$ cat src/rtl/serial_tx_pkg.sv
// Shared constants and helpers for the buffered serial transmitter.
package serial_tx_pkg;

  // Transmit FSM state encoding
  localparam logic [1:0] ST_IDLE  = 2'd0;
  localparam logic [1:0] ST_LOAD  = 2'd1;
  localparam logic [1:0] ST_SHIFT = 2'd2;
  localparam logic [1:0] ST_DONE  = 2'd3;

  // Number of bits on the wire per frame: data bits plus optional parity bit
  function automatic int frame_len(input int width, input int parity_en);
    return width + ((parity_en != 0) ? 32'sd1 : 32'sd0);
  endfunction

endpackage

$ cat src/rtl/tx_frame_fifo.sv
// Synchronous frame FIFO: registered level, full/empty derived from the level,
// sticky overflow when a push arrives while full.
module tx_frame_fifo
  import serial_tx_pkg::*;
#(
  parameter int WIDTH = 32,
  parameter int DEPTH = 4
) (
  input  logic                       clk,
  input  logic                       reset,
  input  logic                       push,
  input  logic                       pop,
  input  logic [WIDTH-1:0]           din,
  output logic [WIDTH-1:0]           head,
  output logic                       full,
  output logic                       empty,
  output logic [$clog2(DEPTH+1)-1:0] level,
  output logic                       overflow
);

  localparam int AW = $clog2(DEPTH);
  localparam int LW = $clog2(DEPTH + 1);

  logic [WIDTH-1:0] mem_r [DEPTH];
  logic [AW-1:0]    wr_ptr_r;
  logic [AW-1:0]    rd_ptr_r;
  logic [LW-1:0]    level_r;
  logic             overflow_r;
  logic             full_s;
  logic             empty_s;
  logic             push_ok_s;
  logic             pop_ok_s;

  // full uses the registered level, so a pop in the same cycle never makes room
  assign full_s    = (level_r == LW'(DEPTH));
  assign empty_s   = (level_r == {LW{1'b0}});
  assign push_ok_s = push & ~full_s;
  assign pop_ok_s  = pop & ~empty_s;

  // Frame storage; contents need no reset because level gates every read
  always_ff @(posedge clk) begin
    if (push_ok_s) begin
      mem_r[wr_ptr_r] <= din;
    end
  end

  // Pointers (wrap naturally, DEPTH is a power of two), level and sticky overflow
  always_ff @(posedge clk) begin
    if (reset) begin
      wr_ptr_r   <= {AW{1'b0}};
      rd_ptr_r   <= {AW{1'b0}};
      level_r    <= {LW{1'b0}};
      overflow_r <= 1'b0;
    end else begin
      if (push_ok_s) begin
        wr_ptr_r <= wr_ptr_r + AW'(1);
      end
      if (pop_ok_s) begin
        rd_ptr_r <= rd_ptr_r + AW'(1);
      end
      case ({push_ok_s, pop_ok_s})
        2'b10:   level_r <= level_r + LW'(1);
        2'b01:   level_r <= level_r - LW'(1);
        default: level_r <= level_r;
      endcase
      if (push & full_s) begin
        overflow_r <= 1'b1;
      end
    end
  end

  assign head     = mem_r[rd_ptr_r];
  assign full     = full_s;
  assign empty    = empty_s;
  assign level    = level_r;
  assign overflow = overflow_r;

endmodule

$ cat src/rtl/serial_tx_buffered.sv
// Buffered serial transmitter: queues frames in a FIFO and shifts them out one
// bit per rising edge of the divided bit clock, singly or as a back-to-back burst.
module serial_tx_buffered
  import serial_tx_pkg::*;
#(
  parameter int WIDTH     = 32,
  parameter int DEPTH     = 4,
  parameter int PARITY_EN = 0,
  parameter int MSB_FIRST = 0
) (
  input  logic                       clk,
  input  logic                       reset,
  input  logic [WIDTH-1:0]           dataIn,
  input  logic                       sample,
  input  logic                       startTx,
  input  logic                       burst,
  input  logic                       clkTx,
  output logic                       dout,
  output logic                       txBusy,
  output logic                       txDone,
  output logic                       full,
  output logic                       empty,
  output logic [$clog2(DEPTH+1)-1:0] level,
  output logic                       overflow
);

  localparam int FB = frame_len(WIDTH, PARITY_EN);
  localparam int CW = $clog2(FB);

  logic [1:0]       state_r;
  logic             clk_tx_q_r;
  logic             burst_r;
  logic [FB-1:0]    frame_r;
  logic [CW-1:0]    bit_cnt_r;
  logic             dout_r;
  logic             tx_busy_r;
  logic             tx_done_r;

  logic             tick_s;
  logic             pop_s;
  logic             empty_s;
  logic [WIDTH-1:0] head_s;
  logic [WIDTH-1:0] ordered_s;
  logic [FB-1:0]    frame_s;

  // Even parity: XOR of all data bits
  function automatic logic even_parity(input logic [WIDTH-1:0] v);
    return ^v;
  endfunction

  assign tick_s = clkTx & ~clk_tx_q_r;
  assign pop_s  = (state_r == ST_LOAD);

  tx_frame_fifo #(
    .WIDTH (WIDTH),
    .DEPTH (DEPTH)
  ) u_fifo (
    .clk      (clk),
    .reset    (reset),
    .push     (sample),
    .pop      (pop_s),
    .din      (dataIn),
    .head     (head_s),
    .full     (full),
    .empty    (empty_s),
    .level    (level),
    .overflow (overflow)
  );

  // Arrange the FIFO head so frame_s[0] is the first bit on the wire, parity last
  always_comb begin
    ordered_s = head_s;
    for (int i = 0; i < WIDTH; i++) begin
      ordered_s[i] = (MSB_FIRST != 0) ? head_s[WIDTH-1-i] : head_s[i];
    end
    frame_s                = {FB{1'b0}};
    frame_s[WIDTH-1:0]     = ordered_s;
    frame_s[FB-1]          = (PARITY_EN != 0) ? even_parity(head_s) : ordered_s[WIDTH-1];
  end

  // Register the bit clock so its rising edge can be detected in the clk domain
  always_ff @(posedge clk) begin
    if (reset) begin
      clk_tx_q_r <= 1'b0;
    end else begin
      clk_tx_q_r <= clkTx;
    end
  end

  // Transmit FSM with shifter; dout/txBusy/txDone are driven from registers
  always_ff @(posedge clk) begin
    if (reset) begin
      state_r   <= ST_IDLE;
      burst_r   <= 1'b0;
      frame_r   <= {FB{1'b0}};
      bit_cnt_r <= {CW{1'b0}};
      dout_r    <= 1'b0;
      tx_busy_r <= 1'b0;
      tx_done_r <= 1'b0;
    end else begin
      tx_done_r <= 1'b0;
      case (state_r)
        ST_IDLE: begin
          if (startTx && !empty_s) begin
            state_r   <= ST_LOAD;
            burst_r   <= burst;
            tx_busy_r <= 1'b1;
          end
        end
        ST_LOAD: begin
          // a tick landing here is deliberately ignored
          frame_r   <= frame_s;
          bit_cnt_r <= {CW{1'b0}};
          dout_r    <= frame_s[0];
          state_r   <= ST_SHIFT;
        end
        ST_SHIFT: begin
          if (tick_s) begin
            if (bit_cnt_r == CW'(FB - 1)) begin
              state_r   <= ST_DONE;
              dout_r    <= 1'b0;
              tx_done_r <= 1'b1;
            end else begin
              bit_cnt_r <= bit_cnt_r + CW'(1);
              frame_r   <= {1'b0, frame_r[FB-1:1]};
              dout_r    <= frame_r[1];
            end
          end
        end
        ST_DONE: begin
          if (burst_r && !empty_s) begin
            state_r <= ST_LOAD;
          end else begin
            state_r   <= ST_IDLE;
            tx_busy_r <= 1'b0;
          end
        end
        default: begin
          state_r   <= ST_IDLE;
          dout_r    <= 1'b0;
          tx_busy_r <= 1'b0;
        end
      endcase
    end
  end

  assign dout   = dout_r;
  assign txBusy = tx_busy_r;
  assign txDone = tx_done_r;
  assign empty  = empty_s;

endmodule

$ cat config.mk
export PLATFORM = ihp-sg13g2
export DESIGN_NAME = serial_tx_buffered
export DESIGN_NICKNAME = d
export VERILOG_FILES = /design/src/rtl/serial_tx_pkg.sv /design/src/rtl/tx_frame_fifo.sv /design/src/rtl/serial_tx_buffered.sv
export SDC_FILE = /design/constraint.sdc
export NUM_CORES = 1
export LEC_CHECK = 0
export BUFFER_PORTS_ARGS = -buffer_cell sg13g2_buf_1
export CAP_MARGIN = 15
export CORE_MARGIN = 20
export CORE_UTILIZATION = 60
export CTS_BUF_LIST = sg13g2_buf_4 sg13g2_buf_8 sg13g2_buf_16
export CTS_CLUSTER_SIZE = 7
export DETAILED_ROUTE_END_ITERATION = 6
export PLACE_DENSITY = 0.82
export SYNTH_ARGS = -nofsm -noshare
export SYNTH_HDL_FRONTEND = slang
export SYNTH_SLANG_ARGS = --single-unit
export TNS_END_PERCENT = 1
$ cat constraint.sdc
create_clock -name clk -period 1.4 [get_ports clk]
set_input_delay 0.07 -clock clk [delete_from_list [all_inputs] [get_ports clk]]
set_output_delay 0.07 -clock clk [all_outputs]
set_load 0.1 [all_outputs]
$ cat ihp-sg13g2_excerpts/config.mk
# From ihp-sg13g2/config.mk (excerpt)
# A value set with ?= is a default, which the design's own settings replace.
export DONT_USE_CELLS += \
sg13g2_lgcp_1 \
sg13g2_sighold \
sg13g2_slgcp_1 \
sg13g2_dfrbp_2
export IO_PLACER_V ?= Metal2
export IO_PLACER_H ?= Metal3
export MIN_ROUTING_LAYER    ?= Metal2
export MAX_ROUTING_LAYER    ?= Metal5
$ cat ihp-sg13g2_excerpts/tech.lef
# From ihp-sg13g2/lef/sg13g2_tech.lef (excerpt)
LAYER Metal1
  TYPE ROUTING ;
  DIRECTION HORIZONTAL ;
  PITCH 0.42 ;
  WIDTH 0.16 ;
END Metal1
LAYER Metal2
  TYPE ROUTING ;
  DIRECTION VERTICAL ;
  PITCH 0.48 ;
  WIDTH 0.20 ;
END Metal2
LAYER Metal3
  TYPE ROUTING ;
  DIRECTION HORIZONTAL ;
  PITCH 0.42 ;
  WIDTH 0.20 ;
END Metal3
LAYER Metal4
  TYPE ROUTING ;
  DIRECTION VERTICAL ;
  PITCH 0.48 ;
  WIDTH 0.20 ;
END Metal4
LAYER Metal5
  TYPE ROUTING ;
  DIRECTION HORIZONTAL ;
  PITCH 0.42 ;
  WIDTH 0.20 ;
END Metal5
# From ihp-sg13g2/lef/sg13g2_stdcell.lef (excerpt)
SITE CoreSite
  CLASS CORE ;
  SIZE 0.48 BY 3.78 ;
END CoreSite
$ cat ihp-sg13g2_excerpts/setRC.tcl
# From ihp-sg13g2/setRC.tcl (excerpt)
# kohm/um and pF/um, for estimates until the routed wires are extracted.
set_layer_rc -layer Metal2 -resistance 2.53519E-03 -capacitance 1.69121E-04
set_layer_rc -layer Metal3 -resistance 1.54329E-03 -capacitance 1.82832E-04
set_layer_rc -layer Metal4 -resistance 6.31424E-04 -capacitance 1.66454E-04
set_layer_rc -layer Metal5 -resistance 6.84051E-04 -capacitance 8.57431E-05
set_wire_rc -signal -resistance 2.07259E-03 -capacitance 1.73072E-04
set_wire_rc -clock -resistance 2.48603E-03 -capacitance 1.44812E-04
$ cat ihp-sg13g2_excerpts/cells.lib
/* An excerpt, not the whole library; the values are those that the flow read. Cells: for some kinds
   of gate, the type with the most total area after synthesis (run 1). It also covers part of the
   worst setup path after layout (run 1). Delay tables are given for some arcs of that path. Of an
   arc's conditions, only those that set its delay on the path are kept. Other cells, attributes and
   tables are omitted. */
/* ihp-sg13g2/lib/sg13g2_stdcell_typ_1p20V_25C.lib */
library (sg13g2_stdcell_typ_1p20V_25C) {
  delay_model : table_lookup;
  capacitive_load_unit (1,pf);
  leakage_power_unit : "1pW";
  time_unit : "1ns";
  voltage_unit : "1V";
  input_threshold_pct_fall : 50;
  input_threshold_pct_rise : 50;
  nom_temperature : 25;
  nom_voltage : 1.2;
  output_threshold_pct_fall : 50;
  output_threshold_pct_rise : 50;
  slew_lower_threshold_pct_fall : 20;
  slew_lower_threshold_pct_rise : 20;
  slew_upper_threshold_pct_fall : 80;
  slew_upper_threshold_pct_rise : 80;
  operating_conditions (sg13g2_stdcell_typ_1p20V_25C) {
    process : 1;
    temperature : 25;
    voltage : 1.2;
  }
  lu_table_template (TIMING_DELAY_7x7ds1) {
    variable_1 : input_net_transition;
    variable_2 : total_output_net_capacitance;
  }
  cell (sg13g2_a21oi_1) {
    area : 9.072;
    cell_leakage_power : 114.477;
    pin (Y) {
      direction : "output";
      function : "!((A1*A2)+B1)";
    }
    pin (A1) {
      direction : "input";
      capacitance : 0.00301392;
    }
    pin (A2) {
      direction : "input";
      capacitance : 0.00304949;
    }
    pin (B1) {
      direction : "input";
      capacitance : 0.00287829;
    }
  }
  cell (sg13g2_buf_8) {
    area : 23.5872;
    cell_leakage_power : 692.69;
    pin (X) {
      direction : "output";
      function : "A";
    }
    pin (A) {
      direction : "input";
      capacitance : 0.00856578;
    }
  }
  cell (sg13g2_dfrbpq_1) {
    area : 48.9888;
    cell_leakage_power : 510.516;
    pin (Q) {
      direction : "output";
      function : "IQ";
    }
    pin (CLK) {
      direction : "input";
      capacitance : 0.00276968;
    }
    pin (D) {
      direction : "input";
      capacitance : 0.00141962;
    }
    pin (RESET_B) {
      direction : "input";
      capacitance : 0.00508666;
    }
    ff (IQ,IQN) {
      clear : "RESET_B'";
      clocked_on : "CLK";
      next_state : "D";
    }
  }
  cell (sg13g2_mux2_1) {
    area : 18.144;
    cell_leakage_power : 246.339;
    pin (X) {
      direction : "output";
      function : "(!S*A0)+(S*A1)";
      timing () {
        related_pin : "S";
        timing_sense : negative_unate;
        timing_type : combinational;
        when : "(A0 * !A1)";
        cell_fall (TIMING_DELAY_7x7ds1) {
          index_1 ("0.0186, 0.0966, 0.174, 0.3294, 0.6408, 1.263, 2.5074");
          index_2 ("0.001, 0.0234, 0.039, 0.0648, 0.108, 0.18, 0.3");
          values ( \
            "0.138607, 0.204684, 0.240811, 0.299048, 0.395457, 0.555442, 0.821987", \
            "0.171992, 0.237997, 0.274246, 0.332492, 0.428918, 0.58914, 0.855724", \
            "0.193266, 0.259153, 0.295551, 0.353757, 0.450214, 0.610351, 0.876965", \
            "0.223782, 0.289763, 0.326061, 0.384371, 0.480781, 0.640974, 0.90745", \
            "0.268417, 0.334422, 0.370815, 0.429111, 0.525507, 0.685743, 0.952196", \
            "0.330238, 0.396961, 0.433315, 0.491585, 0.588106, 0.748273, 1.01484", \
            "0.412935, 0.481315, 0.517845, 0.576458, 0.672935, 0.833431, 1.0999" \
          );
        }
      }
    }
    pin (A0) {
      direction : "input";
      capacitance : 0.00278055;
    }
    pin (A1) {
      direction : "input";
      capacitance : 0.00288461;
    }
    pin (S) {
      direction : "input";
      capacitance : 0.00505031;
    }
  }
  cell (sg13g2_nor2_2) {
    area : 10.8864;
    pin (Y) {
      direction : "output";
      function : "!(A+B)";
      timing () {
        related_pin : "B";
        timing_sense : negative_unate;
        timing_type : combinational;
        cell_fall (TIMING_DELAY_7x7ds1) {
          index_1 ("0.0186, 0.0966, 0.174, 0.3294, 0.6408, 1.263, 2.5074");
          index_2 ("0.001, 0.0234, 0.039, 0.0648, 0.108, 0.18, 0.3");
          values ( \
            "0.0197571, 0.0476104, 0.0650549, 0.0937577, 0.141823, 0.221673, 0.354802", \
            "0.0386333, 0.0870498, 0.10944, 0.141944, 0.191559, 0.271936, 0.405015", \
            "0.0485818, 0.112864, 0.141504, 0.180362, 0.23623, 0.320312, 0.454285", \
            "0.060578, 0.150354, 0.188545, 0.239802, 0.308881, 0.40617, 0.549165", \
            "0.0757694, 0.202549, 0.257308, 0.327136, 0.420615, 0.5438, 0.714947", \
            "0.0931214, 0.270547, 0.349765, 0.451501, 0.580804, 0.751288, 0.973879", \
            "0.108972, 0.352664, 0.46555, 0.612956, 0.803258, 1.04346, 1.35258" \
          );
        }
      }
    }
    pin (A) {
      direction : "input";
      capacitance : 0.00580332;
    }
    pin (B) {
      direction : "input";
      capacitance : 0.00560432;
    }
  }
  cell (sg13g2_nor3_1) {
    area : 9.072;
    cell_leakage_power : 95.0841;
    pin (Y) {
      direction : "output";
      function : "!(A+B+C)";
    }
    pin (A) {
      direction : "input";
      capacitance : 0.00301098;
    }
    pin (B) {
      direction : "input";
      capacitance : 0.00302226;
    }
    pin (C) {
      direction : "input";
      capacitance : 0.00289876;
    }
  }
}
# Use of the excerpt's cells after synthesis (run 1)
[synth_cell_usage] cell_type="dfrbpq_1" n=181 total_area_um2=8867.0
[synth_cell_usage] cell_type="mux2_1" n=134 total_area_um2=2431.3
[synth_cell_usage] cell_type="nor3_1" n=68 total_area_um2=616.9
[synth_cell_usage] cell_type="buf_8" n=19 total_area_um2=448.2
[synth_cell_usage] cell_type="a21oi_1" n=44 total_area_um2=399.2
[synth_cell_usage] cell_type="nor2_2" n=1 total_area_um2=10.9
[synth_cell_usage] cell_type="other types (28)" n=176 total_area_um2=2921.1
[synth_cell_usage] cell_type="all cells" n=623 total_area_um2=15694.5

# Cell delays on the worst setup path of the routed design (run 1)
# With extracted wires. A load is pins plus wire; the timer also models wire resistance, so a delay can differ from the table's value at that load.
[layout_path_start] kind="register to register" launch_clock_arrival_ns=0.3693
[layout_arcs] cell_type="dfrbpq_2" pins="CLK->Q" edges="rise->rise" input_wire_delay_ns=0.0000 input_transition_ns=0.0296 fanout=8 load_cap_pF=0.0375 arc_delay_ns=0.2299
[layout_arcs] cell_type="nor2_2" pins="B->Y" edges="rise->fall" input_wire_delay_ns=0.0002 input_transition_ns=0.0862 fanout=4 load_cap_pF=0.0149 arc_delay_ns=0.0643
[layout_arcs] cell_type="a21oi_1" pins="A2->Y" edges="fall->rise" input_wire_delay_ns=0.0002 input_transition_ns=0.0432 fanout=3 load_cap_pF=0.0170 arc_delay_ns=0.1591
[layout_arcs] cell_type="nor2b_1" pins="B_N->Y" edges="rise->rise" input_wire_delay_ns=0.0001 input_transition_ns=0.1641 fanout=2 load_cap_pF=0.0215 arc_delay_ns=0.2445
[layout_arcs] cell_type="buf_8" pins="A->X" edges="rise->rise" input_wire_delay_ns=0.0003 input_transition_ns=0.1964 fanout=8 load_cap_pF=0.0552 arc_delay_ns=0.1451
[layout_arcs] cell_type="buf_2" pins="A->X" edges="rise->rise" input_wire_delay_ns=0.0020 input_transition_ns=0.0462 fanout=7 load_cap_pF=0.0499 arc_delay_ns=0.1434
[layout_arcs] cell_type="mux2_1" pins="S->X" edges="rise->fall" input_wire_delay_ns=0.0016 input_transition_ns=0.1085 fanout=1 load_cap_pF=0.0046 arc_delay_ns=0.1860
[layout_path_end] arrival_time_ns=1.5460 required_time_ns=1.6506 path_slack_ns=0.1047

==> results.ini, run 1 <==
[floorplan]
die_w_um = 201.7
coreArea_mm2 = 0.02560
n_tap_cell = 0
die_h_um = 201.7
start_util = 0.6130
fp.dieArea_mm2 = 0.04070
rows = 42
ios = 47

[power_and_ir_drop]
p_per_area_mw_per_mm2 = 819.3
ir_worst_vdd_uv = 14640
p_clk_frac = 0.314
comb_power_share = 0.111
internal-power_mw = 13.28
p_leak_nw = 546.6
netSwitchingPower_mw = 2.733
sw_frac_of_total = 0.1706
pwr-share-seq = 0.575
total_power_mw = 16.02

[route]
antenna_left = 0
drt_first_pass_iters = 7
dr_total_vias = 5593
drtIter0Drc = 284
vias_per_cell = 5.742
wl_per_cell_um = 26.71
wirelength_um = 26020
drc = 0

[worst_setup_path]
critPathRequiredTime_ns = 1.65
critical_path_arrival_ns = 1.55
cp_max_fo = 8
cp-end-kind = flop
path_class = flop to flop
reg2reg_from = u_fifo.level[1]
start_kind = flop
crit_start = u_fifo.level[1]

[cells_and_area]
syn2layout_area_growth_pct = 24.55
diodes = 0
layout-drive-gt1-share = 0.1273
nets = 1003
fill_cells = 935

[global_routing]
globalRouteTotalUtil = 0.08707
grt_pass1_vias = 6162
grt_pass1_wl_um = 42100
gr-total-overflow = 0
antenna_found_initial = 0
grt_max_degree = 17

[logic_synthesis]
synth_warnings = 1
synth_top_area_share = 0.5650
synth_area_leaders = dfrbpq_1, mux2_1, mux4_1
syn_inst = 623
synth_xor_area_frac = 0.004624
yosys.area_share.simple = 0.07191
synth_commonest_cells = dfrbpq_1, mux2_1, nor3_1, a21oi_1, mux4_1
synth_compound_area_frac = 0.03491
synth_cell_type_count = 34
synthMostInstantiatedCell = dfrbpq_1
ys_seq_area_frac = 0.5650
synth_comb_area_leader = multiplexers
synth.area.mux_share = 0.2657
synth_area_mm2 = 0.01569
ys_seq_elements = 181
synthFlopType = dfrbpq_1
yosys.area.top_type = dfrbpq_1
syn_area_per_cell_um2 = 25.19

[sta]
worst_pin_slew_ns = 0.4290
max_freq_mhz = 772.0
max-slew-margin-rel = 0.8289
postLayoutSetupSlackWorst_ns = 0.1047
drv_fanout = 1
finalHoldViolCount = 0
finalSetupViolations = 0
slew_violations = 0
tns_ns = 0
skew_ns = 0.006331
min_period_ns = 1.295
rsz0062_at_grt = false
fin_hold_ws_ns = 0.2510
fin_crit_sh = 0.9252

[clock_tree]
path_clk_slew_ns = 0.03
numClockSinks = 181
cts.root.buffer_cell = buf_8
cts_tree = done
htreeDepth = 5
clk_latency_ns = 0.37
clockBufferDepth = 3
cts_buffers = 49

[flow_run]
cap_viol_max_count = 0

[place]
gp_congestion = 0.5119
port_buffers = 46
pre_cts_slack_ns = 0.06516
place_hpwl_um = 19160

[hold_path]
hold_path_class = primary input to flop
hold_start = clkTx

[outcome]
outcome = finished, violations left
violations = max-fanout violations

[cell type report]
type / count / area [um2] / area share
flip-flops and latches: 181 / 8872 / 0.4539
multi-input cells: 378 / 5922 / 0.3030
repair buffers: 167 / 1838 / 0.09402
clock buffers: 49 / 1504 / 0.07694
tie cells: 181 / 1314 / 0.06720
clock inverters: 11 / 59.88 / 0.003063
inverters: 7 / 38.10 / 0.001949
[worst max-delay path: stages, from the launching register on]
cell	delay, ns
dfrbpq_2	0.23
nor2_2	0.06
a21oi_1	0.16
nor2b_1	0.24
buf_8	0.15
buf_2	0.14
mux2_1	0.19
[flip-flops by register name (all words and copies together) (netlist names), 2 cells and up, named ones only]
name and count:
state_r 2, u_fifo.rd_ptr_r 2, frame_r 31, bit_cnt_r 5
u_fifo.wr_ptr_r 2, u_fifo.level 3, u_fifo.mem_r 128
[kinds of logic (layout without fill, tap and decap cells)]
group | Yosys count | in the layout
AND/OR/NAND/NOR | 123 | 123
XOR/XNOR | 5 | 5
buffers and inverters | 63 | 234
flip-flops | 181 | 181
AO/OA/AOI/OAI | 58 | 58
multiplexers | 192 | 192
other | 1 | 181
[cells in the final DEF, fill, tap and decap left out, types with 5 or more instances in the layout]
| cell type | instances |
|---|---|
| o21ai_1 | 8 |
| mux4_1 | 32 |
| buf_16 | 16 |
| mux2_1 | 134 |
| nand2_1 | 5 |
| nor3_1 | 68 |
| tiehi | 181 |
| nor2_1 | 16 |
| nor2b_1 | 6 |
| dlygate4sd3_1 | 37 |
| buf_2 | 20 |
| mux2_2 | 26 |
| dfrbpq_1 | 178 |
| a21oi_1 | 44 |
| inv_1 | 18 |
| buf_4 | 8 |
| buf_1 | 90 |
| buf_8 | 45 |
[through the flow]
stage,cell area (um2),cells,utilization
2_1_floorplan,17020,803,-
3_3_place_gp,17360,874,0.6779
3_5_place_dp,17360,875,0.6781
4_1_cts,19530,972,0.7628
5_1_grt,19550,974,0.7635
6_report,19550,974,0.7635
[per-layer routing]
metal | routed length, um | GRT usage | up-vias
Metal1 | - | - | 2967
Metal2 | 14480 | 0.2283 | 2513
Metal3 | 10620 | 0.1285 | 107
Metal4 | 884 | 0.003228 | 6
Metal5 | 43 | 0 | -
[path summary, 6_finish.rpt]
kind	to	slack [ns]	cells after the start
hold / removal	clk_tx_q_r	0.25	3
setup / recovery	u_fifo.mem_r[1][16]	0.10	6
hold reg to reg	frame_r[10]	0.28	2
setup reg to reg	u_fifo.mem_r[1][16]	0.10	6
[power by group through the flow]
stage | clock (mW) | sequential (mW) | combinational [mW]
floorplan | 0 | 9.11 | 1.39
CTS | 5.09 | 9.22 | 1.78
finish | 5.03 | 9.21 | 1.77
global route | 5.31 | 9.32 | 1.92
global placement | 0 | 9.20 | 1.62
detailed placement | 0 | 9.27 | 1.69
[timing repair]
action,CTS,global route
endpoints found under the hold margin,136,0
endpoints found under the setup margin,0,7
hold buffers,37,0
gates resized for setup,0,1
setup buffers,0,2
Note: power is estimated with default switching activity, not from simulation.
==> inputs of run 2 (changes only) <==
CORE_UTILIZATION = 35   (was 60)
PLACE_DENSITY = unset   (was 0.82)
SYNTH_HIERARCHICAL = 1   (was unset)
==> run 2 against run 1 <==
Effect of this change: the run still ends with max-fanout violations unresolved; synthesized cell count decreased by 0.64%; final area decreased by 1.1%; hold slack got worse by 0.17 ns; setup slack worse by 0.034 ns; non-clock buffer count is 1 lower; register-to-register slack got worse by 0.03 ns; critical path type unchanged.
==> results.ini, run 2 <==
[floorplan]
fp.dieArea_mm2 = 0.06227
ios = 47
coreArea_mm2 = 0.04272
die_w_um = 249.5
die_h_um = 249.5
rows = 54
n_tap_cell = 0
start_util = 0.3598

[global_routing]
grt_pass1_wl_um = 39540
globalRouteTotalUtil = 0.05497
grt_max_degree = 17
antenna_found_initial = 0
grt_pass1_vias = 6049
gr-total-overflow = 0

[cells_and_area]
nets = 1002
top_register = u_fifo/mem_r
largest_registers = u_fifo/mem_r: 128 flops, frame_r: 31 flops, bit_cnt_r: 5 flops
fin_area_mm2 = 0.01934
syn2layout_area_growth_pct = 25.82
largest_reg_flops = 128
final_cell_mix = tiehi, dfrbpq_1, mux2_1
final_common_cell = tiehi
layout-drive-gt1-share = 0.1110
diodes = 0

[place]
gp_congestion = 0.4739
place_hpwl_um = 18350
pre_cts_slack_ns = 0.1170
placed_area_mm2 = 0.01716
port_buffers = 46

[power_and_ir_drop]
p_leak_nw = 1597
total_power_mw = 15.59
ir_worst_vdd_uv = 8843
p_per_area_mw_per_mm2 = 806.0

[clock_tree]
htreeDepth = 5
clk_latency_ns = 0.37
numClockSinks = 181
cts.root.buffer_cell = buf_8
path_clk_slew_ns = 0.03
cts_buffers = 49
cts_tree = done
clockBufferDepth = 3

[hold_path]
hold_path_class = primary input to flop

[worst_setup_path]
reg2reg_to = state_r[0]
critical_path_arrival_ns = 1.59
critPathRequiredTime_ns = 1.66
reg2reg_slack_ns = 0.07
crit_end = state_r[0]
reg2reg_from = u_fifo/level[0]
cp-end-kind = flop
crit_start = u_fifo/level[0]
reg2reg_depth = 7
path_class = flop to flop
start_kind = flop
cp_max_fo = 7

[sta]
slew_violations = 0
fin_crit_sh = 0.9498
rsz0062_at_grt = false
worst_pin_slew_ns = 0.4230
skew_ns = 0.004459
drv_fanout = 1
max-slew-margin-rel = 0.8313
finalHoldViolCount = 0
fin_hold_ws_ns = 0.07695
postLayoutSetupSlackWorst_ns = 0.07035
min_period_ns = 1.330
finalSetupViolations = 0
max_freq_mhz = 752.1

[outcome]
violations = max-fanout violations
outcome = finished, violations left

[logic_synthesis]
ys_seq_elements = 181
synth_top_area_share = 0.5770
ys_seq_area_frac = 0.5770
syn_inst = 619
synth_warnings = 4
synthFlopType = dfrbpq_1
yosys.area.top_type = dfrbpq_1
synthMostInstantiatedCell = dfrbpq_1
synth_commonest_cells = dfrbpq_1, mux2_1, nor2_1, o21ai_1, nand2b_1
synth_cell_type_count = 34
synth_area_leaders = dfrbpq_1, mux2_1, mux4_1
synth_area_mm2 = 0.01537
syn_area_per_cell_um2 = 24.83

[route]
wl_metal3_um = 11480
wl_per_cell_um = 25.75
wl_metal4_um = 348
drt_first_pass_iters = 4
drtIter0Drc = 203
antenna_left = 0
wirelength_um = 25050
vias_per_cell = 5.583
drt-metal2-wl_um = 13220
dr_total_vias = 5432
drc = 0

[flow_run]
cap_viol_max_count = 0

## run 2: layer usage
| metal | track usage | part of all wire | vias up |
|---|---|---|---|
| Metal1 | - | - | 2958 |
| Metal2 | 0.1317 | 0.53 | 2435 |
| Metal3 | 0.09212 | 0.46 | 39 |
| Metal4 | 0 | 0.014 | 0 |
| Metal5 | 0 | 0 | - |
## run 2: what timing repair did
item,CTS,global route
setup buffers,0,0
setup endpoints to repair,0,2
endpoints found under the hold margin,133,0
gates resized for setup,0,3
hold buffers,37,0
## run 2: cell families after synthesis
| logic type | synth area share |
|---|---|
| mux | 0.2345 |
| buf+inv | 0.04923 |
| compound gates | 0.06151 |
| other cells | 0.0009445 |
| simple gates | 0.07403 |
| flops | 0.5770 |
| xor+xnor | 0.002834 |
## run 2: critical path: stages, from the launching register on
cell and delay, ns:
dfrbpq_2 0.18, buf_2 0.11, nor3_2 0.18, nor2b_1 0.10, mux2_1 0.13, nand2_1 0.04
a221oi_1 0.07, dlygate4sd3_1 0.40
## run 2: where the power goes
group / internal [mW] / switching (mW)
combinational: 0.974 / 0.568
clock: 3.41 / 1.67
sequential: 8.56 / 0.395
total: 12.9 / 2.63
## run 2: worst min-delay path by stage
stage | start | cells past startpoint | to | slack (ns)
CTS | reset | 3 | bit_cnt_r[0] | 0.06
detailed placement | u_fifo/overflow | 2 | u_fifo/overflow | 0.29
finish | reset | 3 | bit_cnt_r[0] | 0.08
global route | reset | 3 | bit_cnt_r[0] | 0.07
floorplan | clkTx | 1 | clk_tx_q_r | 0.16
global placement | u_fifo/overflow | 2 | u_fifo/overflow | 0.28
## run 2: area by class of cell
type | count | area [um2]
Timing Repair Buffer | 166 | 1794
Sequential cell | 181 | 8872
Multi-Input combinational cell | 377 | 5746
Inverter | 8 | 45.36
Tie cell | 181 | 1314
Fill cell | 2419 | 23380
Clock buffer | 49 | 1504
Clock inverter | 11 | 59.88
## run 2: through the flow
| stage | TNS, ns | util | std cells |
|---|---|---|---|
| finish | 0 | 0.4526 | 973 |
| global route | 0 | 0.4526 | 973 |
| CTS | 0 | 0.4525 | 973 |
| detailed placement | 0 | 0.4018 | 876 |
| global placement | 0 | 0.4018 | 876 |
| floorplan | -0.5496 | - | 798 |
==> inputs of run 3 (changes only) <==
SETUP_SLACK_MARGIN = 0.5   (was unset)
==> run 3 against run 2 <==
Effect of this change: clock power is essentially flat; largest cell class unchanged; clock skew grew 0.00055 ns; register-to-register slack gained 0.15 ns; the flow still finishes with violations (max-fanout violations); die area is the same; combinational power grew 3%; final area grew 1.7%; hold slack lost 0.045 ns; clock-buffer cell count is the same.
==> results.ini, run 3 (synthesis gave the netlist of run 2 again) <==
[global_routing]
grt_pass1_vias = 6066
gr-total-overflow = 0
grt_pass1_wl_um = 39950
globalRouteTotalUtil = 0.05551
grt_max_degree = 17
antenna_found_initial = 0

[route]
wl_per_cell_um = 25.73
drt_first_pass_iters = 4
drtIter0Drc = 191
antenna_left = 0
dr_total_vias = 5496
drt-metal2-wl_um = 13480
vias_per_cell = 5.585
wl_metal3_um = 11480
wirelength_um = 25320
wl_metal4_um = 355
drc = 0

[sta]
skew_ns = 0.005013
max-slew-margin-rel = 0.8291
worst_pin_slew_ns = 0.4285
fin_hold_ws_ns = 0.03163
finalSetupViolations = 0
min_period_ns = 1.178
slew_violations = 0
max_freq_mhz = 849.0
drv_fanout = 1
finalHoldViolCount = 0
fin_crit_sh = 0.8413
rsz0062_at_grt = true
tns_ns = 0

[worst_setup_path]
start_kind = flop
critical_path_arrival_ns = 1.43
crit_chain = nand2b_2 > o21ai_1 > buf_2 > nor3_2 > buf_4 > buf_2 > mux2_1
cp_max_fo = 4
reg2reg_depth = 7
cpMaxStageDelayCell = dfrbpq_2
path_class = flop to flop
reg2reg_to = u_fifo/mem_r[0][29]
timing.critical_path.mode_cell = buf_2
critPathRequiredTime_ns = 1.65
crit_family = buffers and inverters
cp-end-kind = flop
crit_start = u_fifo/level[0]
critPathMaxStageDelay_ns = 0.18
cp.buffers_inverters = 3
reg2reg_from = u_fifo/level[0]
reg2reg_slack_ns = 0.22

[floorplan]
start_util = 0.3598
ios = 47
coreArea_mm2 = 0.04272
rows = 54
die_h_um = 249.5
die_w_um = 249.5
fp.dieArea_mm2 = 0.06227
n_tap_cell = 0

[place]
place_hpwl_um = 18350
placed_area_mm2 = 0.01716
port_buffers = 46
gp_congestion = 0.4739

[flow_run]
cap_viol_max_count = 0

[hold_path]
hold-path-cell-count = 5
min_to = bit_cnt_r[4]
hold_start = clkTx
hold_path_class = primary input to flop

[power_and_ir_drop]
sw_frac_of_total = 0.1695
comb_power_share = 0.102
p_per_area_mw_per_mm2 = 795.4
pwr-share-seq = 0.573
netSwitchingPower_mw = 2.652
p_leak_nw = 1584
p_clk_frac = 0.326
total_power_mw = 15.64
internal-power_mw = 12.99
ir_worst_vdd_uv = 8329

[clock_tree]
clockBufferDepth = 3
cts_tree = done
numClockSinks = 181
clk_latency_ns = 0.37
path_clk_slew_ns = 0.03
htreeDepth = 5
cts_buffers = 49
cts.root.buffer_cell = buf_8

[cells_and_area]
syn2layout_area_growth_pct = 27.97
final_common_cell = tiehi
largest_reg_flops = 128
largest_registers = u_fifo/mem_r: 128 flops, frame_r: 31 flops, bit_cnt_r: 5 flops
layout-drive-gt1-share = 0.1392
nets = 1013
top_register = u_fifo/mem_r
fin_area_mm2 = 0.01967
final_cell_mix = tiehi, dfrbpq_1, mux2_1
diodes = 0

[outcome]
outcome = finished, violations left
violations = max-fanout violations

-- run 3: changes by cell type in the layout (fill, tap and decap cells not counted), sizes merged --
cell  previous run  this run
buf            178       189
-- run 3: routing by layer --
| layer | GRT usage | part of all wire | up-vias |
|---|---|---|---|
| Metal1 | - | - | 2981 |
| Metal3 | 0.09174 | 0.45 | 51 |
| Metal4 | 0 | 0.014 | 0 |
| Metal5 | 0 | 0 | - |
| Metal2 | 0.1347 | 0.53 | 2464 |
-- run 3: what timing repair did --
action,4_1_cts,5_1_grt
hold endpoints to repair,133,0
gates cloned,0,0
endpoints found under the setup margin,185,187
pin swaps,4,3
hold buffers,37,0
setup buffers,6,5
resized for setup,38,9
-- run 3: layout make-up --
type / count / area [um2]
Fill cell: 2401 / 23050
Sequential cell: 181 / 8876
Multi-Input combinational cell: 377 / 5748
Timing Repair Buffer: 177 / 2119
Clock buffer: 49 / 1504
Tie cell: 181 / 1314
Clock inverter: 11 / 59.88
Inverter: 8 / 45.36
-- run 3: stage by stage --
stage	instances	utilization	setup WS, ns
2_1_floorplan	798	-	-0.1490
3_3_place_gp	876	0.4018	0.1380
3_5_place_dp	876	0.4018	0.1170
4_1_cts	979	0.4584	0.2006
5_1_grt	984	0.4604	0.1652
6_report	984	0.4604	0.2221
-- run 3: worst max-delay path by stage --
stage | endpoint | slack (ns) | depth (start not counted)
finish | u_fifo/mem_r[0][29] | 0.22 | 7
detailed placement | frame_r[16] | 0.12 | 6
CTS | u_fifo/mem_r[1][15] | 0.20 | 8
global route | u_fifo/mem_r[3][15] | 0.17 | 6
global placement | frame_r[16] | 0.14 | 6
floorplan | burst_r | -0.15 | 6
-- run 3: tightest hold or removal path, delay by kind of cell --
| family | cells | cell delay [ns] |
|---|---|---|
| AND/OR/NAND/NOR | 2 | 0.08 |
| AO/OA/AOI/OAI | 1 | 0.08 |
| buffers and inverters | 2 | 0.13 |
-- run 3: power by group through the flow --
stage          Combinational, mW  Sequential (mW)  Clock [mW]
2_1_floorplan               1.20             8.90           0
3_3_place_gp                1.45             9.02           0
3_5_place_dp                1.47             9.03           0
4_1_cts                     1.59             8.97        5.16
5_1_grt                     1.74             9.05        5.40
6_report                    1.59             8.96        5.09
